Note: the PDK is modified. The flow below ran on IHP SG13G2 with a modified .lib file, in which the cells' delays, pin capacitances and power were randomly rescaled. The results are therefore not those of the original IHP SG13G2. The other PDK files (.lef, .gds, wire RC) are unchanged.

[config.mk]
export PLATFORM = ihp-sg13g2
export DESIGN_NAME = pmod_port_mux_sync
export DESIGN_NICKNAME = d
export VERILOG_FILES = /design/src/rtl/pmod_mux_pkg.sv /design/src/rtl/pmod_in_sync.sv /design/src/rtl/pmod_port_mux_sync.sv
export SDC_FILE = /design/constraint.sdc
export NUM_CORES = 1
export LEC_CHECK = 0
export BUFFER_PORTS_ARGS = -buffer_cell sg13g2_buf_2
export CELL_PAD_IN_SITES_DETAIL_PLACEMENT = 0
export CELL_PAD_IN_SITES_GLOBAL_PLACEMENT = 1
export CORE_UTILIZATION = 41
export CTS_CLUSTER_DIAMETER = 40
export DETAILED_ROUTE_END_ITERATION = 8
export LIB_FILES = /design/modified/sg13g2_stdcell_typ_1p20V_25C.lib
export PLACE_DENSITY_LB_ADDON = 0.1
export SETUP_SLACK_MARGIN = 0.05
export SLEW_MARGIN = 0
export SYNTH_ARGS = -nofsm -noshare
export SYNTH_HDL_FRONTEND = slang
export SYNTH_SLANG_ARGS = --single-unit
[constraint.sdc]
create_clock -name clk -period 1.4 [get_ports clk]
set_input_delay 0.14 -clock clk [delete_from_list [all_inputs] [get_ports clk]]
set_output_delay 0.14 -clock clk [all_outputs]
set_load 0.02 [all_outputs]
[src/rtl/pmod_mux_pkg.sv]
// Shared definitions for the PMOD pin mux: mode encodings, FSM states, pad indices.
package pmod_mux_pkg;

    localparam logic [2:0] MODE_UART = 3'b000;
    localparam logic [2:0] MODE_SPI  = 3'b001;
    localparam logic [2:0] MODE_GPIO = 3'b010;
    localparam logic [2:0] MODE_I2C  = 3'b011;
    localparam logic [2:0] MODE_OFF  = 3'b111;

    typedef enum logic [1:0] {
        ST_ACTIVE = 2'd0,
        ST_DRAIN  = 2'd1,
        ST_SWITCH = 2'd2
    } state_t;

    // Pad indices; several functions share a pad depending on the mode
    localparam int PIN_SS   = 0;
    localparam int PIN_MOSI = 1;
    localparam int PIN_RX   = 1;
    localparam int PIN_MISO = 2;
    localparam int PIN_TX   = 2;
    localparam int PIN_SCL  = 2;
    localparam int PIN_SCK  = 3;
    localparam int PIN_SDA  = 3;

    // Any encoding with the top bit set collapses onto OFF
    function automatic logic [2:0] norm_mode(input logic [2:0] m);
        return m[2] ? MODE_OFF : m;
    endfunction

endpackage

[src/rtl/pmod_in_sync.sv]
// Multi-flop synchroniser for asynchronous pad inputs.
module pmod_in_sync #(
    parameter int WIDTH  = 8,
    parameter int STAGES = 2
) (
    input  logic             clk,
    input  logic             rst,
    input  logic [WIDTH-1:0] d,
    output logic [WIDTH-1:0] q
);

    logic [WIDTH-1:0] chain [STAGES];

    // Shift the raw pad value through the flop chain
    always_ff @(posedge clk) begin
        if (rst) begin
            for (int i = 0; i < STAGES; i++) chain[i] <= '0;
        end else begin
            chain[0] <= d;
            for (int i = 1; i < STAGES; i++) chain[i] <= chain[i-1];
        end
    end

    assign q = chain[STAGES-1];

endmodule

[src/rtl/pmod_port_mux_sync.sv]
// Registered PMOD pad mux with a drain/guard handshake on every mode change.
module pmod_port_mux_sync
    import pmod_mux_pkg::*;
#(
    parameter int PINS         = 8,
    parameter int GUARD_CYCLES = 4,
    parameter int SYNC_STAGES  = 2
) (
    input  logic            clk,
    input  logic            rst,
    input  logic [2:0]      mode_req,
    input  logic            mode_req_valid,
    output logic            mode_ack,
    output logic [2:0]      mode_active,
    output logic            busy,
    input  logic            uart_tx,
    output logic            uart_rx,
    input  logic            spi_ss,
    input  logic            spi_mosi,
    input  logic            spi_sck,
    output logic            spi_miso,
    input  logic            i2c_scl_o,
    input  logic            i2c_sda_o,
    output logic            i2c_scl_i,
    output logic            i2c_sda_i,
    input  logic [PINS-1:0] gpio_out,
    input  logic [PINS-1:0] gpio_dir,
    output logic [PINS-1:0] gpio_in,
    output logic [PINS-1:0] pin_o,
    output logic [PINS-1:0] pin_oe,
    input  logic [PINS-1:0] pin_i
);

    localparam int CNT_W = $clog2(GUARD_CYCLES + 1);

    state_t          state, state_nxt;
    logic [2:0]      mode_nxt;
    logic [2:0]      req_lat, req_lat_nxt;
    logic [CNT_W-1:0] cnt, cnt_nxt;
    logic            ack_nxt;
    logic [PINS-1:0] pad_o_nxt, pad_oe_nxt;
    logic [PINS-1:0] sync_q;
    logic [2:0]      req_norm;
    logic            in_active;

    assign req_norm = norm_mode(mode_req);

    // FSM, mode, guard counter and ack registers
    always_ff @(posedge clk) begin
        if (rst) begin
            state       <= ST_ACTIVE;
            mode_active <= MODE_OFF;
            req_lat     <= MODE_OFF;
            cnt         <= '0;
            mode_ack    <= 1'b0;
        end else begin
            state       <= state_nxt;
            mode_active <= mode_nxt;
            req_lat     <= req_lat_nxt;
            cnt         <= cnt_nxt;
            mode_ack    <= ack_nxt;
        end
    end

    // Next-state logic: same-mode requests ack at once, others drain then switch
    always_comb begin
        state_nxt   = state;
        mode_nxt    = mode_active;
        req_lat_nxt = req_lat;
        cnt_nxt     = cnt;
        ack_nxt     = 1'b0;
        case (state)
            ST_ACTIVE: begin
                if (mode_req_valid) begin
                    if (req_norm == mode_active) begin
                        ack_nxt = 1'b1;
                    end else begin
                        req_lat_nxt = req_norm;
                        cnt_nxt     = '0;
                        state_nxt   = ST_DRAIN;
                    end
                end
            end
            ST_DRAIN: begin
                if (cnt == CNT_W'(GUARD_CYCLES - 1)) state_nxt = ST_SWITCH;
                else                                 cnt_nxt   = cnt + 1'b1;
            end
            ST_SWITCH: begin
                mode_nxt  = req_lat;
                ack_nxt   = 1'b1;
                state_nxt = ST_ACTIVE;
            end
            default: state_nxt = ST_ACTIVE;
        endcase
    end

    // Pad map computed from the upcoming state so the new mode drives on the ack cycle
    always_comb begin
        pad_o_nxt  = '0;
        pad_oe_nxt = '0;
        if (state_nxt == ST_ACTIVE) begin
            case (mode_nxt)
                MODE_UART: begin
                    pad_oe_nxt[PIN_TX] = 1'b1;
                    pad_o_nxt[PIN_TX]  = uart_tx;
                end
                MODE_SPI: begin
                    pad_oe_nxt[PIN_SS]   = 1'b1;
                    pad_oe_nxt[PIN_MOSI] = 1'b1;
                    pad_oe_nxt[PIN_SCK]  = 1'b1;
                    pad_o_nxt[PIN_SS]    = spi_ss;
                    pad_o_nxt[PIN_MOSI]  = spi_mosi;
                    pad_o_nxt[PIN_SCK]   = spi_sck;
                end
                MODE_GPIO: begin
                    pad_oe_nxt = ~gpio_dir;
                    pad_o_nxt  = gpio_out;
                end
                MODE_I2C: begin
                    // Open drain: only ever pull low, release to let the bus float high
                    pad_oe_nxt[PIN_SCL] = ~i2c_scl_o;
                    pad_oe_nxt[PIN_SDA] = ~i2c_sda_o;
                end
                default: ;
            endcase
        end
    end

    // Registered pad outputs
    always_ff @(posedge clk) begin
        if (rst) begin
            pin_o  <= '0;
            pin_oe <= '0;
        end else begin
            pin_o  <= pad_o_nxt;
            pin_oe <= pad_oe_nxt;
        end
    end

    pmod_in_sync #(
        .WIDTH  (PINS),
        .STAGES (SYNC_STAGES)
    ) u_in_sync (
        .clk (clk),
        .rst (rst),
        .d   (pin_i),
        .q   (sync_q)
    );

    // Peripheral inputs see the pads only while their mode is settled and driving
    assign busy      = (state != ST_ACTIVE);
    assign in_active = (state == ST_ACTIVE);
    assign gpio_in   = sync_q;
    assign uart_rx   = (in_active && mode_active == MODE_UART) ? sync_q[PIN_RX]   : 1'b1;
    assign spi_miso  = (in_active && mode_active == MODE_SPI)  ? sync_q[PIN_MISO] : 1'b0;
    assign i2c_scl_i = (in_active && mode_active == MODE_I2C)  ? sync_q[PIN_SCL]  : 1'b1;
    assign i2c_sda_i = (in_active && mode_active == MODE_I2C)  ? sync_q[PIN_SDA]  : 1'b1;

endmodule

[ihp-sg13g2_excerpts/config.mk]
# Excerpt of ihp-sg13g2/config.mk
# The design's config.mk overrides what is set with ?=.
export DONT_USE_CELLS += \
sg13g2_lgcp_1 \
sg13g2_sighold \
sg13g2_slgcp_1 \
sg13g2_dfrbp_2
export MIN_ROUTING_LAYER    ?= Metal2
export MAX_ROUTING_LAYER    ?= Metal5
[ihp-sg13g2_excerpts/tech.lef]
# Excerpt of ihp-sg13g2/lef/sg13g2_tech.lef
LAYER Metal2
  TYPE ROUTING ;
  DIRECTION VERTICAL ;
  PITCH 0.48 ;
  WIDTH 0.20 ;
END Metal2
LAYER Metal3
  TYPE ROUTING ;
  DIRECTION HORIZONTAL ;
  PITCH 0.42 ;
  WIDTH 0.20 ;
END Metal3
LAYER Metal4
  TYPE ROUTING ;
  DIRECTION VERTICAL ;
  PITCH 0.48 ;
  WIDTH 0.20 ;
END Metal4
LAYER Metal5
  TYPE ROUTING ;
  DIRECTION HORIZONTAL ;
  PITCH 0.42 ;
  WIDTH 0.20 ;
END Metal5
# Excerpt of ihp-sg13g2/lef/sg13g2_stdcell.lef
SITE CoreSite
  CLASS CORE ;
  SIZE 0.48 BY 3.78 ;
END CoreSite
[ihp-sg13g2_excerpts/setRC.tcl]
# Excerpt of ihp-sg13g2/setRC.tcl
# Resistance in kohm and capacitance in pF, per um of wire. Final timing uses extracted values instead.
set_layer_rc -layer Metal2 -resistance 2.53519E-03 -capacitance 1.69121E-04
set_layer_rc -layer Metal3 -resistance 1.54329E-03 -capacitance 1.82832E-04
set_layer_rc -layer Metal4 -resistance 6.31424E-04 -capacitance 1.66454E-04
set_layer_rc -layer Metal5 -resistance 6.84051E-04 -capacitance 8.57431E-05
set_wire_rc -signal -resistance 2.07259E-03 -capacitance 1.73072E-04
set_wire_rc -clock -resistance 2.48603E-03 -capacitance 1.44812E-04
[ihp-sg13g2_excerpts/modified/cells.lib]
/* modified .lib: these are not the original PDK's values */
/* An excerpt, not the whole library; the values are the modified ones that the flow read. It holds,
   for a selection of cell families, the type with the most total area after synthesis (run 1). Some
   cells of the worst setup path after layout (run 1) are included. Delay tables are given for some
   arcs of that path, cut to the rows and columns near its slews and loads. Further tables are
   examples, with their first few index points only. Other cells, attributes and tables are omitted.
   */
/* /design/modified/sg13g2_stdcell_typ_1p20V_25C.lib (modified) */
library (sg13g2_stdcell_typ_1p20V_25C) {
  delay_model : table_lookup;
  capacitive_load_unit (1,pf);
  leakage_power_unit : "1pW";
  time_unit : "1ns";
  voltage_unit : "1V";
  nom_voltage : 1.2;
  power_lut_template (POWER_7x7ds1) {
    variable_1 : input_transition_time;
    variable_2 : total_output_net_capacitance;
  }
  lu_table_template (TIMING_DELAY_7x7ds1) {
    variable_1 : input_net_transition;
    variable_2 : total_output_net_capacitance;
  }
  power_lut_template (passive_POWER_7x1ds1) {
    variable_1 : input_transition_time;
  }
  cell (sg13g2_a221oi_1) {
    area : 14.5152;
    cell_leakage_power : 82.0851;
    pin (Y) {
      direction : "output";
      function : "!((A1*A2)+(B1*B2)+C1)";
      timing () {
        related_pin : "A1";
        timing_sense : negative_unate;
        timing_type : combinational;
        cell_rise (TIMING_DELAY_7x7ds1) {
          index_1 ("0.0186, 0.0966, 0.174");
          index_2 ("0.001, 0.0234");
          values ( \
            "0.133487, 0.384188", \
            "0.168921, 0.42225", \
            "0.193514, 0.450941" \
          );
        }
      }
    }
    pin (A1) {
      direction : "input";
      capacitance : 0.00314454;
    }
    pin (A2) {
      direction : "input";
      capacitance : 0.00318262;
    }
    pin (B1) {
      direction : "input";
      capacitance : 0.0031;
    }
    pin (B2) {
      direction : "input";
      capacitance : 0.00320183;
    }
    pin (C1) {
      direction : "input";
      capacitance : 0.00302725;
    }
  }
  cell (sg13g2_and4_1) {
    area : 14.5152;
    cell_leakage_power : 66.84;
    pin (X) {
      direction : "output";
      function : "(A*B*C*D)";
      timing () {
        related_pin : "A";
        timing_sense : positive_unate;
        timing_type : combinational;
        cell_rise (TIMING_DELAY_7x7ds1) {
          index_1 ("0.0186, 0.0966");
          index_2 ("0.001, 0.0234, 0.039");
          values ( \
            "0.101267, 0.175018, 0.215574", \
            "0.128035, 0.202398, 0.242881" \
          );
        }
      }
    }
    pin (A) {
      direction : "input";
      capacitance : 0.00267784;
    }
    pin (B) {
      direction : "input";
      capacitance : 0.00282024;
    }
    pin (C) {
      direction : "input";
      capacitance : 0.00281504;
    }
    pin (D) {
      direction : "input";
      capacitance : 0.00282404;
    }
  }
  cell (sg13g2_buf_1) {
    area : 7.2576;
    cell_leakage_power : 63.9839;
    pin (X) {
      direction : "output";
      function : "A";
      timing () {
        related_pin : "A";
        timing_sense : positive_unate;
        timing_type : combinational;
        cell_fall (TIMING_DELAY_7x7ds1) {
          index_1 ("0.0966, 0.174, 0.3294");
          index_2 ("0.039, 0.0648");
          values ( \
            "0.152293, 0.201691", \
            "0.170729, 0.220259", \
            "0.197415, 0.247" \
          );
        }
      }
    }
    pin (A) {
      direction : "input";
      capacitance : 0.00314611;
    }
  }
  cell (sg13g2_dfrbpq_1) {
    area : 48.9888;
    cell_leakage_power : 336.941;
    pin (Q) {
      direction : "output";
      function : "IQ";
      timing () {
        related_pin : "CLK";
        timing_sense : non_unate;
        timing_type : rising_edge;
        cell_rise (TIMING_DELAY_7x7ds1) {
          index_1 ("0.0186, 0.0966, 0.174");
          index_2 ("0.039, 0.0648, 0.108");
          values ( \
            "0.235736, 0.2997, 0.406093", \
            "0.269789, 0.333435, 0.439898", \
            "0.292517, 0.356153, 0.462583" \
          );
        }
      }
    }
    pin (CLK) {
      direction : "input";
      capacitance : 0.00301895;
      internal_power () {
        rise_power (passive_POWER_7x1ds1) {
          index_1 ("0.0186, 0.0966, 0.174");
          values ( \
            "0.00718042, 0.00692933, 0.00694648" \
          );
        }
      }
    }
    pin (D) {
      direction : "input";
      capacitance : 0.00154739;
    }
    pin (RESET_B) {
      direction : "input";
      capacitance : 0.00554446;
    }
    ff (IQ,IQN) {
      clear : "RESET_B'";
      clocked_on : "CLK";
      next_state : "D";
    }
  }
  cell (sg13g2_inv_1) {
    area : 5.4432;
    cell_leakage_power : 40.322;
    pin (Y) {
      direction : "output";
      function : "!(A)";
      timing () {
        related_pin : "A";
        timing_sense : negative_unate;
        timing_type : combinational;
        cell_rise (TIMING_DELAY_7x7ds1) {
          index_1 ("0.0186, 0.0966");
          index_2 ("0.001, 0.0234");
          values ( \
            "0.0273511, 0.112913", \
            "0.0529784, 0.169414" \
          );
        }
      }
    }
    pin (A) {
      direction : "input";
      capacitance : 0.00407178;
    }
  }
  cell (sg13g2_mux2_2) {
    area : 19.9584;
    cell_leakage_power : 151.553;
    pin (X) {
      direction : "output";
      function : "(!S*A0)+(S*A1)";
      timing () {
        related_pin : "A0";
        timing_sense : positive_unate;
        timing_type : combinational;
        cell_rise (TIMING_DELAY_7x7ds1) {
          index_1 ("0.0186, 0.0966, 0.174");
          index_2 ("0.001, 0.0468");
          values ( \
            "0.0864109, 0.161052", \
            "0.122581, 0.197652", \
            "0.148859, 0.225505" \
          );
        }
      }
      internal_power () {
        related_pin : "S";
        rise_power (POWER_7x7ds1) {
          index_1 ("0.0186, 0.0966, 0.174");
          index_2 ("0.001, 0.0468");
          values ( \
            "0.0100093, 0.0106106", \
            "0.00998384, 0.0105426", \
            "0.0100296, 0.0104178" \
          );
        }
      }
    }
    pin (A0) {
      direction : "input";
      capacitance : 0.0034651;
    }
    pin (A1) {
      direction : "input";
      capacitance : 0.00359409;
    }
    pin (S) {
      direction : "input";
      capacitance : 0.00630273;
    }
  }
  cell (sg13g2_nand2_1) {
    area : 7.2576;
    cell_leakage_power : 40.6228;
    pin (Y) {
      direction : "output";
      function : "!(A*B)";
      timing () {
        related_pin : "A";
        timing_sense : negative_unate;
        timing_type : combinational;
        cell_rise (TIMING_DELAY_7x7ds1) {
          index_1 ("0.0186, 0.0966");
          index_2 ("0.001, 0.0234, 0.039");
          values ( \
            "0.0213549, 0.0816487, 0.12229", \
            "0.0410833, 0.121742, 0.163834" \
          );
        }
      }
    }
    pin (A) {
      direction : "input";
      capacitance : 0.00398258;
    }
    pin (B) {
      direction : "input";
      capacitance : 0.00410981;
    }
  }
  cell (sg13g2_nor2b_1) {
    area : 9.072;
    cell_leakage_power : 63.8264;
    pin (Y) {
      direction : "output";
      function : "!(A+!B_N)";
      internal_power () {
        related_pin : "B_N";
        rise_power (POWER_7x7ds1) {
          index_1 ("0.0186, 0.0966");
          index_2 ("0.001, 0.0234");
          values ( \
            "0.0028378, 0.00294658", \
            "0.002773, 0.00291224" \
          );
        }
      }
    }
    pin (A) {
      direction : "input";
      capacitance : 0.00312812;
    }
    pin (B_N) {
      direction : "input";
      capacitance : 0.00242455;
    }
  }
  cell (sg13g2_nor3_2) {
    area : 16.3296;
    pin (Y) {
      direction : "output";
      function : "!(A+B+C)";
      timing () {
        related_pin : "C";
        timing_sense : negative_unate;
        timing_type : combinational;
        cell_rise (TIMING_DELAY_7x7ds1) {
          index_1 ("0.0186, 0.0966, 0.174, 0.3294");
          index_2 ("0.001, 0.0468, 0.078");
          values ( \
            "0.044909, 0.24592, 0.379036", \
            "0.0674416, 0.274354, 0.408165", \
            "0.0812774, 0.304045, 0.437801", \
            "0.100286, 0.361624, 0.499438" \
          );
        }
      }
    }
    pin (A) {
      direction : "input";
      capacitance : 0.00616287;
    }
    pin (B) {
      direction : "input";
      capacitance : 0.00615443;
    }
    pin (C) {
      direction : "input";
      capacitance : 0.00596188;
    }
  }
  cell (sg13g2_nor4_2) {
    area : 21.7728;
    pin (Y) {
      direction : "output";
      function : "!(A+B+C+D)";
      timing () {
        related_pin : "D";
        timing_sense : negative_unate;
        timing_type : combinational;
        cell_rise (TIMING_DELAY_7x7ds1) {
          index_1 ("0.0966, 0.174");
          index_2 ("0.001, 0.0468, 0.078");
          values ( \
            "0.0839411, 0.354565, 0.534427", \
            "0.101278, 0.381051, 0.560739" \
          );
        }
      }
    }
    pin (A) {
      direction : "input";
      capacitance : 0.006162;
    }
    pin (B) {
      direction : "input";
      capacitance : 0.00611736;
    }
    pin (C) {
      direction : "input";
      capacitance : 0.0060691;
    }
    pin (D) {
      direction : "input";
      capacitance : 0.00592135;
    }
  }
  cell (sg13g2_o21ai_1) {
    area : 9.072;
    cell_leakage_power : 107.644;
    pin (Y) {
      direction : "output";
      function : "!((A1+A2)*B1)";
      timing () {
        related_pin : "A1";
        timing_sense : negative_unate;
        timing_type : combinational;
        cell_fall (TIMING_DELAY_7x7ds1) {
          index_1 ("0.174, 0.3294");
          index_2 ("0.001, 0.0234");
          values ( \
            "0.0952792, 0.218676", \
            "0.118158, 0.269822" \
          );
        }
      }
    }
    pin (A1) {
      direction : "input";
      capacitance : 0.0034727;
    }
    pin (A2) {
      direction : "input";
      capacitance : 0.00344082;
    }
    pin (B1) {
      direction : "input";
      capacitance : 0.00330592;
    }
  }
  cell (sg13g2_or2_1) {
    area : 9.072;
    cell_leakage_power : 80.4265;
    pin (X) {
      direction : "output";
      function : "(A+B)";
      timing () {
        related_pin : "A";
        timing_sense : positive_unate;
        timing_type : combinational;
        cell_rise (TIMING_DELAY_7x7ds1) {
          index_1 ("0.0186, 0.0966");
          index_2 ("0.001, 0.0234, 0.039");
          values ( \
            "0.057494, 0.124788, 0.169089", \
            "0.095401, 0.163229, 0.207584" \
          );
        }
      }
    }
    pin (A) {
      direction : "input";
      capacitance : 0.00348094;
    }
    pin (B) {
      direction : "input";
      capacitance : 0.00323894;
    }
  }
  cell (sg13g2_tiehi) {
    area : 7.2576;
    cell_leakage_power : 44.1302;
    pin (L_HI) {
      direction : "output";
      function : "1";
    }
  }
  cell (sg13g2_xor2_1) {
    area : 14.5152;
    cell_leakage_power : 83.1677;
    pin (X) {
      direction : "output";
      function : "(A^B)";
      timing () {
        related_pin : "A";
        timing_sense : non_unate;
        timing_type : combinational;
        cell_fall (TIMING_DELAY_7x7ds1) {
          index_1 ("0.0186, 0.0966, 0.174");
          index_2 ("0.001, 0.0234, 0.039");
          values ( \
            "0.0495619, 0.15563, 0.227413", \
            "0.082101, 0.197524, 0.269778", \
            "0.103408, 0.233709, 0.308913" \
          );
        }
      }
    }
    pin (A) {
      direction : "input";
      capacitance : 0.00775611;
    }
    pin (B) {
      direction : "input";
      capacitance : 0.00693307;
    }
  }
}
Results with the modified .lib:
# ---- Cells and area after synthesis (run 1), for the excerpt's cell types
# lib_cell n total_area_um2
set synth_cell_usage {}
lappend synth_cell_usage {dfrbpq_1 44 2155.5}
lappend synth_cell_usage {nor2b_1 20 181.4}
lappend synth_cell_usage {nor3_2 8 130.6}
lappend synth_cell_usage {mux2_2 6 119.8}
lappend synth_cell_usage {buf_1 10 72.6}
lappend synth_cell_usage {nand2_1 10 72.6}
lappend synth_cell_usage {o21ai_1 8 72.6}
lappend synth_cell_usage {inv_1 13 70.8}
lappend synth_cell_usage {or2_1 5 45.4}
lappend synth_cell_usage {a221oi_1 3 43.5}
lappend synth_cell_usage {xor2_1 2 29.0}
lappend synth_cell_usage {nor4_2 1 21.8}
lappend synth_cell_usage {and4_1 1 14.5}
lappend synth_cell_usage {tiehi 1 7.3}
lappend synth_cell_usage {{other types (19)} 51 566.1}
lappend synth_cell_usage {{all cells} 183 3603.4}

# ---- Worst setup path after layout (run 1), arc by arc
# With extracted wires. A load is pins plus wire; the timer also models wire resistance, so a delay can differ from the table's value at that load.
dict set report layout_path_start {
  path_kind {register -> register}
  launch_clock_arrival_ns 0.2046
}
# lib_cell arc edges input_wire_delay_ns input_transition_ns fanout output_load_pF cell_delay_ns
set layout_arcs {}
lappend layout_arcs {dfrbpq_1 {CLK -> Q} {rise -> rise} 0.0000 0.0457 7 0.0444 0.2603}
lappend layout_arcs {xor2_1 {A -> X} {rise -> fall} 0.0010 0.1644 2 0.0104 0.1546}
lappend layout_arcs {nor4_2 {D -> Y} {fall -> rise} 0.0001 0.1021 4 0.0226 0.2130}
lappend layout_arcs {o21ai_1 {A1 -> Y} {rise -> fall} 0.0004 0.2360 2 0.0116 0.1678}
lappend layout_arcs {buf_1 {A -> X} {fall -> fall} 0.0002 0.1134 8 0.0575 0.1911}
lappend layout_arcs {nor3_2 {C -> Y} {fall -> rise} 0.0010 0.1566 1 0.0043 0.0941}
dict set report layout_capture {
  t_arrival_ns 1.2882
  required_time_ns 1.4854
  slack_ns 0.1972
}

Results with the modified .lib:
==> flow_results.xml, run 1 <==
<?xml version="1.0" encoding="UTF-8"?>
<metrics>
  <group name="route">
    <metric name="drt_wl_total" unit="um">6557</metric>
    <metric name="drt-pass1-iter-count" unit="">4</metric>
    <metric name="drc" unit="">0</metric>
    <metric name="ant_nets" unit="">0</metric>
    <metric name="detail_route.iter0.violations" unit="">19</metric>
    <metric name="wl_per_cell" unit="um">21.57</metric>
    <metric name="vias" unit="">1498</metric>
    <metric name="drt-vias-per-instance" unit="">4.928</metric>
  </group>
  <group name="global_route">
    <metric name="number_of_antenna_violations_at_the_first_check_in_global_routing" unit="">0</metric>
    <metric name="groute.usage.overall" unit="">0.05549</metric>
    <metric name="first_pass_grt_wire_length" unit="um">10030</metric>
    <metric name="grt_pass1_vias" unit="">1622</metric>
    <metric name="grt_start_max_net_pins" unit="">9</metric>
    <metric name="overflow" unit="">0</metric>
  </group>
  <group name="power_and_ir_drop">
    <metric name="cellPowerDensity" unit="nW/um^2">391.9</metric>
    <metric name="max_rail_drop_vdd" unit="mV">3.273</metric>
    <metric name="total_leakage_power" unit="nW">186.2</metric>
    <metric name="power.share.switching" unit="">0.2144</metric>
    <metric name="total_switching_power" unit="mW">0.3903</metric>
    <metric name="share_clk_of_total_power" unit="">0.311</metric>
    <metric name="intPower" unit="mW">1.430</metric>
    <metric name="combinationalPowerShare" unit="">0.074</metric>
    <metric name="power.share.sequential" unit="">0.614</metric>
  </group>
  <group name="floorplanning">
    <metric name="initial_utilization" unit="">0.4265</metric>
    <metric name="row_count" unit="">24</metric>
    <metric name="die-height" unit="um">128.8</metric>
    <metric name="num_io_pins" unit="">69</metric>
    <metric name="core_area" unit="um^2">8448</metric>
    <metric name="die_width" unit="um">128.8</metric>
    <metric name="die_area" unit="um^2">16580</metric>
    <metric name="tap_cells" unit="">0</metric>
  </group>
  <group name="worst_hold_path">
    <metric name="timing.hold.worst.start" unit="">gpio_dir[7]</metric>
    <metric name="hold_class" unit="">input port to flip-flop</metric>
  </group>
  <group name="critical_path">
    <metric name="criticalPathCategory" unit="">flip-flop to flip-flop</metric>
    <metric name="path_delay_family" unit="">simple AND/OR/NAND/NOR gates</metric>
    <metric name="critical_path.max_fanout" unit="">8</metric>
    <metric name="r2r_start" unit="">mode_active[1]</metric>
    <metric name="crit_slowest_cell" unit="">dfrbpq_1</metric>
    <metric name="setup.worst_path.end_class" unit="">flip-flop</metric>
    <metric name="cp.buffers_inverters" unit="">1</metric>
    <metric name="arrival" unit="ns">1.29</metric>
    <metric name="cp_data_required_time" unit="ns">1.49</metric>
    <metric name="path_cells" unit="">xor2_1 -&gt; nor4_2 -&gt; o21ai_1 -&gt; buf_1 -&gt; nor3_2</metric>
    <metric name="regToRegSetupSlack" unit="ns">0.20</metric>
    <metric name="longest_individual_stage_delay_on_the_worst_path" unit="ns">0.26</metric>
    <metric name="setup.worst_path.start_class" unit="">flip-flop</metric>
    <metric name="worst_setup_path_startpoint" unit="">mode_active[1]</metric>
  </group>
  <group name="layout">
    <metric name="filler_cells_inserted" unit="">483</metric>
    <metric name="finish.instance_area" unit="um^2">4647</metric>
    <metric name="insertedDiodeCount" unit="">0</metric>
    <metric name="finish.net_count" unit="">338</metric>
    <metric name="multi_input_area" unit="um^2">1259</metric>
    <metric name="syn_to_final_growth" unit="%">28.95</metric>
    <metric name="layout_commonest_cell" unit="">buf_2</metric>
    <metric name="register_area" unit="um^2">2156</metric>
    <metric name="drive_gt1_frac" unit="">0.3191</metric>
    <metric name="final_cell_mix" unit="">buf_2, dfrbpq_1, tiehi, nor2b_1</metric>
  </group>
  <group name="placement">
    <metric name="pre_cts_slack" unit="ns">0.2102</metric>
    <metric name="half_perimeter_wire_length_of_the_detailed_placement_result" unit="um">5270</metric>
    <metric name="placed_area" unit="um^2">4487</metric>
    <metric name="place.gp.congestion" unit="">0.4752</metric>
    <metric name="buffer_ports.inserted" unit="">68</metric>
  </group>
  <group name="synthesis">
    <metric name="cell_variety_after_synth" unit="">33</metric>
    <metric name="synth.ff_latch_count" unit="">44</metric>
    <metric name="postSynth.topFlopCell" unit="">dfrbpq_1</metric>
    <metric name="synthesis.area" unit="um^2">3603</metric>
    <metric name="syn_area_per_cell" unit="um^2">19.69</metric>
    <metric name="synthCells" unit="">183</metric>
    <metric name="share_of_the_yosys_chip_area_belonging_to_registers" unit="">0.5982</metric>
    <metric name="yosysWarnings" unit="">1</metric>
  </group>
  <group name="clock_network">
    <metric name="cts.repair_timing.setup_buffer_count" unit="">0</metric>
    <metric name="ctsHtreeMaxLevel" unit="">3</metric>
    <metric name="clk-insertion-delay-late" unit="ns">0.20</metric>
    <metric name="cts.reportedPaths.clkPinSlew" unit="ns">0.05</metric>
    <metric name="cts_tree" unit="">done</metric>
    <metric name="cts_sinks" unit="">44</metric>
    <metric name="cts_max_path_buffers" unit="">2</metric>
    <metric name="cts-buffers-inserted" unit="">9</metric>
    <metric name="cts_root_buf" unit="">buf_4</metric>
    <metric name="holdBufCountCts" unit="">0</metric>
    <metric name="cts_repair_resized_insts" unit="">0</metric>
  </group>
  <group name="sta">
    <metric name="worstMarginPinSlew" unit="ns">0.2806</metric>
    <metric name="final.period_utilization" unit="">0.8592</metric>
    <metric name="fin_clk_skew" unit="ns">0.007246</metric>
    <metric name="relSlewSlack" unit="">0.8881</metric>
    <metric name="whs" unit="ns">0.04254</metric>
    <metric name="period_needed" unit="ns">1.203</metric>
    <metric name="rsz0062_at_grt" unit="">no</metric>
    <metric name="final_tns_setup" unit="ns">0</metric>
    <metric name="maxClockFrequency" unit="MHz">831.4</metric>
    <metric name="fin_ws" unit="ns">0.1972</metric>
    <metric name="slew_violations" unit="">0</metric>
    <metric name="timing.final.setup_violations" unit="">0</metric>
    <metric name="number_of_max_fanout_violations_in_the_final_report" unit="">0</metric>
    <metric name="timing.final.hold_violations" unit="">0</metric>
  </group>
  <group name="status">
    <metric name="status" unit="">finished clean</metric>
  </group>
  <group name="run">
    <metric name="max_cap_viol_count" unit="">0</metric>
  </group>
</metrics>
## registers in the layout, indices dropped and copies added (netlist names)
signal and count:
mode_active 3, pin_oe 8, req_lat 3, cnt 3, mode_ack 1, pin_o 8, u_in_sync.chain 16, state 2
## cells in the mapped netlist (all sizes together) (2+ instances only)
master / n / area [um^2]
nand3: 7 / 63.50
nor2: 9 / 72.58
xor2: 2 / 29.03
or3: 3 / 38.10
o21ai: 8 / 72.58
buf: 12 / 110.7
mux2: 9 / 174.2
a221oi: 3 / 43.55
nand3b: 5 / 63.50
a21o: 2 / 25.40
a21oi: 5 / 56.25
dfrbpq: 44 / 2156
nor2b: 20 / 181.4
or2: 5 / 45.36
nand2: 10 / 72.58
nor3: 12 / 166.9
nand2b: 4 / 41.73
nor4: 4 / 54.43
inv: 13 / 70.76
## logic make-up after synthesis
family                 synth area share
AND/OR/NAND/NOR                  0.2351
flip-flops                       0.5982
buffers and inverters           0.05035
AO/OA/AOI/OAI                   0.05790
multiplexers                    0.04834
XOR/XNOR                       0.008056
other                          0.002014
## stage by stage
stage	cells	power (mW)	utilization
2_1_floorplan	226	1.206	-
3_3_place_gp	291	1.264	0.5311
3_5_place_dp	291	1.265	0.5311
4_1_cts	304	1.842	0.5500
5_1_grt	304	1.911	0.5500
6_report	304	1.821	0.5500
## worst paths after layout
check | depth (start not counted) | endpoint
worst min register to register | 1 | u_in_sync.chain[0][8]
worst max register to register | 5 | pin_oe[4]
worst max-delay path | 5 | pin_oe[4]
worst min-delay path | 2 | pin_oe[7]
## per-layer routing
| metal | vias to the layer above | track usage | routed length, um |
|---|---|---|---|
| Metal3 | 4 | 0.08361 | 2757 |
| Metal1 | 843 | - | - |
| Metal2 | 651 | 0.1456 | 3792 |
| Metal4 | 0 | 0 | 7 |
| Metal5 | - | 0 | 0 |
## final cells by class
cell class	instances	area share
clock buffer	13	0.03436
inverter	13	0.01523
multi-input combinational	113	0.2710
sequential	44	0.4639
tie	44	0.06872
timing repair buffer	77	0.1468
## power by group through the flow
| stage | sequential (mW) | clock [mW] | combinational, mW |
|---|---|---|---|
| 6_report | 1.12 | 0.567 | 0.135 |
| 5_1_grt | 1.12 | 0.642 | 0.150 |
| 4_1_cts | 1.12 | 0.589 | 0.135 |
| 3_5_place_dp | 1.13 | 0 | 0.134 |
| 3_3_place_gp | 1.13 | 0 | 0.134 |
| 2_1_floorplan | 1.13 | 0 | 0.0769 |
(Power assumes the default switching activity.)
==> run 2: changes to the inputs <==
- RECOVER_POWER: unset -> 100
Results with the modified .lib:
==> run 2 against run 1 <==
Against the previous run: via count down 1.5%; count of clock-buffer cells in the layout unchanged; maximum frequency down 2.8%; flip-flop and latch count unchanged; power down 0.25%; clock power about the same; largest cell class unchanged.
==> flow_results.xml, run 2 (synthesis results as in run 1) <==
<?xml version="1.0" encoding="UTF-8"?>
<metrics>
  <group name="status">
    <metric name="status" unit="">finished clean</metric>
  </group>
  <group name="sta">
    <metric name="final.period_utilization" unit="">0.8836</metric>
    <metric name="timing.final.hold_violations" unit="">0</metric>
    <metric name="rsz0062_at_grt" unit="">no</metric>
    <metric name="timing.final.setup_violations" unit="">0</metric>
    <metric name="relSlewSlack" unit="">0.8589</metric>
    <metric name="worstMarginPinSlew" unit="ns">0.3539</metric>
    <metric name="whs" unit="ns">0.03985</metric>
    <metric name="slew_violations" unit="">0</metric>
    <metric name="fin_clk_skew" unit="ns">0.009142</metric>
    <metric name="final_tns_setup" unit="ns">0</metric>
    <metric name="period_needed" unit="ns">1.237</metric>
    <metric name="fin_ws" unit="ns">0.1629</metric>
    <metric name="maxClockFrequency" unit="MHz">808.4</metric>
    <metric name="number_of_max_fanout_violations_in_the_final_report" unit="">0</metric>
  </group>
  <group name="run">
    <metric name="max_cap_viol_count" unit="">0</metric>
  </group>
  <group name="global_route">
    <metric name="grt_pass1_vias" unit="">1622</metric>
    <metric name="first_pass_grt_wire_length" unit="um">10030</metric>
    <metric name="groute.usage.overall" unit="">0.05549</metric>
    <metric name="number_of_antenna_violations_at_the_first_check_in_global_routing" unit="">0</metric>
    <metric name="grt_start_max_net_pins" unit="">9</metric>
    <metric name="overflow" unit="">0</metric>
  </group>
  <group name="floorplanning">
    <metric name="tap_cells" unit="">0</metric>
    <metric name="initial_utilization" unit="">0.4265</metric>
    <metric name="num_io_pins" unit="">69</metric>
    <metric name="core_area" unit="um^2">8448</metric>
    <metric name="die_area" unit="um^2">16580</metric>
    <metric name="row_count" unit="">24</metric>
    <metric name="die_width" unit="um">128.8</metric>
    <metric name="die-height" unit="um">128.8</metric>
  </group>
  <group name="critical_path">
    <metric name="critical_path.max_fanout" unit="">8</metric>
    <metric name="cp_data_required_time" unit="ns">1.47</metric>
    <metric name="criticalPathCategory" unit="">flip-flop to flip-flop</metric>
    <metric name="setup.worst_path.end_class" unit="">flip-flop</metric>
    <metric name="path_cells" unit="">nand2b_1 -&gt; mux2_1 -&gt; or3_1 -&gt; a221oi_1</metric>
    <metric name="longest_individual_stage_delay_on_the_worst_path" unit="ns">0.28</metric>
    <metric name="setup.worst_path.start_class" unit="">flip-flop</metric>
    <metric name="crit_slowest_cell" unit="">mux2_1</metric>
    <metric name="regToRegSetupSlack" unit="ns">0.16</metric>
    <metric name="arrival" unit="ns">1.30</metric>
  </group>
  <group name="layout">
    <metric name="final_cell_mix" unit="">buf_1, dfrbpq_1, tiehi, buf_2, nor2b_1</metric>
    <metric name="insertedDiodeCount" unit="">0</metric>
    <metric name="filler_cells_inserted" unit="">515</metric>
    <metric name="largest_register" unit="">u_in_sync.chain</metric>
    <metric name="layout_commonest_cell" unit="">buf_1</metric>
    <metric name="drive_gt1_frac" unit="">0.1645</metric>
    <metric name="syn_to_final_growth" unit="%">25.08</metric>
    <metric name="fin_cells" unit="">304</metric>
    <metric name="top_regs" unit="">u_in_sync.chain x16, pin_o x8, pin_oe x8</metric>
    <metric name="finish.net_count" unit="">338</metric>
    <metric name="finish.instance_area" unit="um^2">4507</metric>
    <metric name="largest_register_ff_count" unit="">16</metric>
  </group>
  <group name="route">
    <metric name="wl_per_cell" unit="um">21.43</metric>
    <metric name="route.layer.metal2.wl" unit="um">3770</metric>
    <metric name="drc" unit="">0</metric>
    <metric name="vias" unit="">1476</metric>
    <metric name="drt-vias-per-instance" unit="">4.855</metric>
    <metric name="drt-pass1-iter-count" unit="">4</metric>
    <metric name="detail_route.iter0.violations" unit="">34</metric>
    <metric name="ant_nets" unit="">0</metric>
    <metric name="drt_wl_total" unit="um">6515</metric>
    <metric name="wl_metal3" unit="um">2734</metric>
    <metric name="wl_metal4" unit="um">10</metric>
  </group>
  <group name="power_and_ir_drop">
    <metric name="intPower" unit="mW">1.428</metric>
    <metric name="total_switching_power" unit="mW">0.3887</metric>
    <metric name="combinationalPowerShare" unit="">0.071</metric>
    <metric name="max_rail_drop_vdd" unit="mV">2.880</metric>
    <metric name="share_clk_of_total_power" unit="">0.314</metric>
    <metric name="power.share.sequential" unit="">0.616</metric>
    <metric name="power.share.switching" unit="">0.2140</metric>
    <metric name="cellPowerDensity" unit="nW/um^2">403.0</metric>
    <metric name="total_leakage_power" unit="nW">188.0</metric>
  </group>
  <group name="placement">
    <metric name="numPlacedInstances" unit="">291</metric>
    <metric name="place.gp.congestion" unit="">0.4752</metric>
    <metric name="pre_cts_slack" unit="ns">0.2102</metric>
    <metric name="buffer_ports.inserted" unit="">68</metric>
    <metric name="placed_area" unit="um^2">4487</metric>
    <metric name="half_perimeter_wire_length_of_the_detailed_placement_result" unit="um">5270</metric>
  </group>
  <group name="clock_network">
    <metric name="ctsHtreeMaxLevel" unit="">3</metric>
    <metric name="cts_max_path_buffers" unit="">2</metric>
    <metric name="holdBufCountCts" unit="">0</metric>
    <metric name="cts_root_buf" unit="">buf_4</metric>
    <metric name="cts-buffers-inserted" unit="">9</metric>
    <metric name="clk-insertion-delay-late" unit="ns">0.21</metric>
    <metric name="cts.repair_timing.setup_buffer_count" unit="">0</metric>
    <metric name="cts_sinks" unit="">44</metric>
    <metric name="cts_tree" unit="">done</metric>
    <metric name="cts_repair_resized_insts" unit="">0</metric>
    <metric name="cts.reportedPaths.clkPinSlew" unit="ns">0.04</metric>
  </group>
  <group name="worst_hold_path">
    <metric name="hold_class" unit="">input port to flip-flop</metric>
  </group>
</metrics>
## run 2: cell count changes in the layout (fill, tap and decap cells not counted), moves of 3 or more
cell / previous run / this run
buf_2: 68 / 36
nor3_1: 4 / 12
mux2_1: 3 / 6
mux2_2: 6 / 3
nor3_2: 8 / 0
buf_1: 13 / 45
## run 2: worst paths after layout
kind	start	end	cells past startpoint
worst min-delay path	gpio_dir[7]	pin_oe[7]	2
worst max-delay path	state[1]	pin_oe[3]	4
worst min register to register	u_in_sync.chain[0][0]	u_in_sync.chain[0][8]	1
worst max register to register	state[1]	pin_oe[3]	4
## run 2: through the flow
| step | util | power (mW) |
|---|---|---|
| 2_1_floorplan | - | 1.206 |
| 3_3_place_gp | 0.5311 | 1.264 |
| 3_5_place_dp | 0.5311 | 1.265 |
| 4_1_cts | 0.5500 | 1.842 |
| 5_1_grt | 0.5335 | 1.904 |
| 6_report | 0.5335 | 1.816 |
## run 2: power groups by stage
stage / clock network (mW) / logic [mW] / registers (mW)
2_1_floorplan: 0 / 0.0769 / 1.13
3_3_place_gp: 0 / 0.134 / 1.13
3_5_place_dp: 0 / 0.134 / 1.13
4_1_cts: 0.589 / 0.135 / 1.12
5_1_grt: 0.642 / 0.143 / 1.12
6_report: 0.570 / 0.128 / 1.12
## run 2: per-layer routing
layer   vias to the layer above  global-route usage  share of wire
Metal1                      843                   -              -
Metal4                        0                   0         0.0015
Metal2                      629              0.1456           0.58
Metal3                        4             0.08361           0.42
Metal5                        -                   0              0
## run 2: final cells by class
class	count	area [um^2]	area share
clock buffers	13	159.7	0.03543
inverters	13	70.76	0.01570
multi-input cells	113	1178	0.2613
flip-flops and latches	44	2156	0.4783
tie cells	44	319.3	0.07085
repair buffers	77	624.2	0.1385
## run 2: critical path, delay by kind of cell (launching register included)
| kind | cells | cell delay, ns |
|---|---|---|
| DFF | 1 | 0.21 |
| AOI/OAI and AO/OA | 1 | 0.17 |
| muxes | 1 | 0.28 |
| and+or+nand+nor | 2 | 0.44 |
==> run 3: changes to the inputs <==
- ABC_AREA: unset -> 1
- CORE_UTILIZATION: 41 -> 39
- SETUP_SLACK_MARGIN: 0.05 -> 0.4
Results with the modified .lib:
==> run 3 against run 2 <==
Against the previous run: first-iteration DRC count grew 35%; global-route usage shrank 0.10 points; critical path type unchanged; die area grew 0.76%; power grew 2.7%; sequential share of layout area shrank 1.8 points.
==> flow_results.xml, run 3 <==
<?xml version="1.0" encoding="UTF-8"?>
<metrics>
  <group name="status">
    <metric name="status" unit="">finished clean</metric>
  </group>
  <group name="sta">
    <metric name="final_tns_setup" unit="ns">0</metric>
    <metric name="rsz0062_at_grt" unit="">yes</metric>
    <metric name="period_needed" unit="ns">1.158</metric>
    <metric name="timing.final.setup_violations" unit="">0</metric>
    <metric name="final.period_utilization" unit="">0.8271</metric>
    <metric name="maxClockFrequency" unit="MHz">863.6</metric>
    <metric name="slew_violations" unit="">0</metric>
    <metric name="relSlewSlack" unit="">0.9072</metric>
    <metric name="worstMarginPinSlew" unit="ns">0.2326</metric>
    <metric name="timing.final.hold_violations" unit="">0</metric>
    <metric name="fin_clk_skew" unit="ns">0.004205</metric>
    <metric name="number_of_max_fanout_violations_in_the_final_report" unit="">0</metric>
  </group>
  <group name="layout">
    <metric name="finish.net_count" unit="">373</metric>
    <metric name="top_regs" unit="">u_in_sync.chain x16, pin_o x8, pin_oe x8</metric>
    <metric name="drive_gt1_frac" unit="">0.2251</metric>
    <metric name="final_cell_mix" unit="">buf_1, tiehi, dfrbpq_1, buf_2, nor2b_1</metric>
    <metric name="largest_register" unit="">u_in_sync.chain</metric>
    <metric name="layout_commonest_cell" unit="">buf_1</metric>
    <metric name="insertedDiodeCount" unit="">0</metric>
    <metric name="largest_register_ff_count" unit="">16</metric>
    <metric name="finish.instance_area" unit="um^2">4694</metric>
    <metric name="final_core_util" unit="">0.5528</metric>
    <metric name="syn_to_final_growth" unit="%">35.52</metric>
  </group>
  <group name="synthesis">
    <metric name="synthesis.area" unit="um^2">3464</metric>
    <metric name="postSynth.topFlopCell" unit="">dfrbpq_1</metric>
    <metric name="cell_variety_after_synth" unit="">23</metric>
    <metric name="netlist.area_leader.share" unit="">0.6223</metric>
    <metric name="synth.ff_latch_count" unit="">44</metric>
    <metric name="synthTopCellsByArea" unit="">dfrbpq_1, nor2b_1, nand2_1</metric>
    <metric name="syn_area_per_cell" unit="um^2">17.41</metric>
    <metric name="synth_top_area_cell" unit="">dfrbpq_1</metric>
    <metric name="synthCells" unit="">199</metric>
    <metric name="share_of_the_yosys_chip_area_belonging_to_registers" unit="">0.6223</metric>
    <metric name="yosysMostFrequentCell" unit="">dfrbpq_1</metric>
    <metric name="most_frequent_cells_after_synthesis" unit="">dfrbpq_1, nor2b_1, nand2_1, nor2_1, inv_1</metric>
    <metric name="yosysWarnings" unit="">1</metric>
  </group>
  <group name="clock_network">
    <metric name="cts-buffers-inserted" unit="">9</metric>
    <metric name="cts_root_buf" unit="">buf_4</metric>
    <metric name="cts_tree" unit="">done</metric>
    <metric name="cts_max_path_buffers" unit="">2</metric>
    <metric name="holdBufCountCts" unit="">0</metric>
    <metric name="cts.reportedPaths.clkPinSlew" unit="ns">0.04</metric>
    <metric name="clk-insertion-delay-late" unit="ns">0.21</metric>
    <metric name="cts_sinks" unit="">44</metric>
    <metric name="ctsHtreeMaxLevel" unit="">3</metric>
  </group>
  <group name="route">
    <metric name="drt_wl_total" unit="um">6227</metric>
    <metric name="detail_route.iter0.violations" unit="">46</metric>
    <metric name="drt-pass1-iter-count" unit="">4</metric>
    <metric name="wl_per_cell" unit="um">18.21</metric>
    <metric name="drc" unit="">0</metric>
    <metric name="vias" unit="">1440</metric>
    <metric name="drt-vias-per-instance" unit="">4.211</metric>
    <metric name="ant_nets" unit="">0</metric>
  </group>
  <group name="run">
    <metric name="max_cap_viol_count" unit="">0</metric>
  </group>
  <group name="critical_path">
    <metric name="critical_path.max_fanout" unit="">5</metric>
    <metric name="setup.worst_path.end_class" unit="">flip-flop</metric>
    <metric name="rr_worst_depth" unit="">9</metric>
    <metric name="criticalPathCategory" unit="">flip-flop to flip-flop</metric>
    <metric name="setup.worst_path.start_class" unit="">flip-flop</metric>
    <metric name="arrival" unit="ns">1.26</metric>
    <metric name="cp_data_required_time" unit="ns">1.50</metric>
  </group>
  <group name="global_route">
    <metric name="first_pass_grt_wire_length" unit="um">9640</metric>
    <metric name="groute.usage.overall" unit="">0.05445</metric>
    <metric name="overflow" unit="">0</metric>
    <metric name="grt_start_max_net_pins" unit="">9</metric>
    <metric name="number_of_antenna_violations_at_the_first_check_in_global_routing" unit="">0</metric>
    <metric name="grt_pass1_vias" unit="">1558</metric>
  </group>
  <group name="power_and_ir_drop">
    <metric name="total_leakage_power" unit="nW">180.4</metric>
    <metric name="cellPowerDensity" unit="nW/um^2">397.4</metric>
    <metric name="max_rail_drop_vdd" unit="mV">3.454</metric>
  </group>
  <group name="floorplanning">
    <metric name="die-height" unit="um">129.2</metric>
    <metric name="num_io_pins" unit="">69</metric>
    <metric name="core_area" unit="um^2">8491</metric>
    <metric name="row_count" unit="">24</metric>
    <metric name="tap_cells" unit="">0</metric>
    <metric name="die_width" unit="um">129.2</metric>
    <metric name="initial_utilization" unit="">0.4079</metric>
    <metric name="die_area" unit="um^2">16700</metric>
  </group>
  <group name="worst_hold_path">
    <metric name="holdPathStages" unit="">2</metric>
    <metric name="hold_class" unit="">input port to flip-flop</metric>
  </group>
  <group name="placement">
    <metric name="placed_area" unit="um^2">4351</metric>
    <metric name="buffer_ports.inserted" unit="">68</metric>
    <metric name="place.gp.congestion" unit="">0.5002</metric>
    <metric name="half_perimeter_wire_length_of_the_detailed_placement_result" unit="um">4729</metric>
  </group>
</metrics>
## run 3: cell count changes after synthesis, moves of 4 or more
cell      before  now
nand2_1       10   26
nor3_2         8    2
or2_1          5    0
nor2b_2        0    5
mux2_2         6    0
inv_1         13   17
nor2_1         7   20
nand3b_1       5    0
nor2b_1       20   34
## run 3: routing by layer
metal / vias up / track usage / share of wire / wire, um
Metal5: - / 0 / 0 / 0
Metal4: 0 / 0 / 0.0050 / 31
Metal3: 12 / 0.08529 / 0.44 / 2713
Metal2: 544 / 0.1387 / 0.56 / 3482
Metal1: 884 / - / - / -
## run 3: cell type report
| cell class | count | area (um^2) |
|---|---|---|
| tie cells | 44 | 319.3 |
| fillers | 526 | 3798 |
| multi-input cells | 126 | 1158 |
| clock buffers | 16 | 181.4 |
| flip-flops and latches | 44 | 2161 |
| inverters | 18 | 116.1 |
| repair buffers | 94 | 758.4 |
## run 3: logic make-up after synthesis
| family | after synthesis | share of synthesized area |
|---|---|---|
| compound gates | 11 | 0.02881 |
| xor+xnor | 2 | 0.008381 |
| buf+inv | 28 | 0.05081 |
| flops | 44 | 0.6223 |
| other cells | 1 | 0.002095 |
| simple gates | 113 | 0.2876 |
## run 3: power by group
part	switching, mW	internal, mW	total (mW)
Combinational	0.0796	0.0594	0.139
Clock	0.309	0.290	0.599
Sequential	0.0119	1.12	1.13
Total	0.401	1.46	1.87
## run 3: worst paths after layout
kind                            slack, ns                   from               endpoint
worst min register to register       0.24  u_in_sync.chain[0][0]  u_in_sync.chain[0][8]
worst min-delay path                 0.03            gpio_dir[6]              pin_oe[6]
worst max-delay path                 0.24               state[0]               pin_o[3]
worst max register to register       0.24               state[0]               pin_o[3]
## run 3: repair_timing
item	CTS	global route
pin swaps	6	6
setup endpoints to repair	24	28
resized for setup	18	4
setup buffers	20	3
## run 3: per-stage QoR
step	hold slack [ns]	setup WS (ns)	power (mW)	instances
6_report	0.03084	0.2421	1.865	342
5_1_grt	0.01045	0.1077	1.962	342
4_1_cts	0.02285	0.3015	1.888	339
3_5_place_dp	0.2265	0.1732	1.271	303
3_3_place_gp	0.2249	0.1870	1.270	303
2_1_floorplan	0.1916	0.4013	1.218	242
## run 3: critical path: stages (launching register included)
cell	delay, ns
dfrbpq_1	0.20
inv_4	0.05
nand2_1	0.10
buf_4	0.12
nand2_2	0.05
nor2b_2	0.10
nor3_2	0.12
nor2_1	0.07
nor2_2	0.12
nor2b_1	0.12
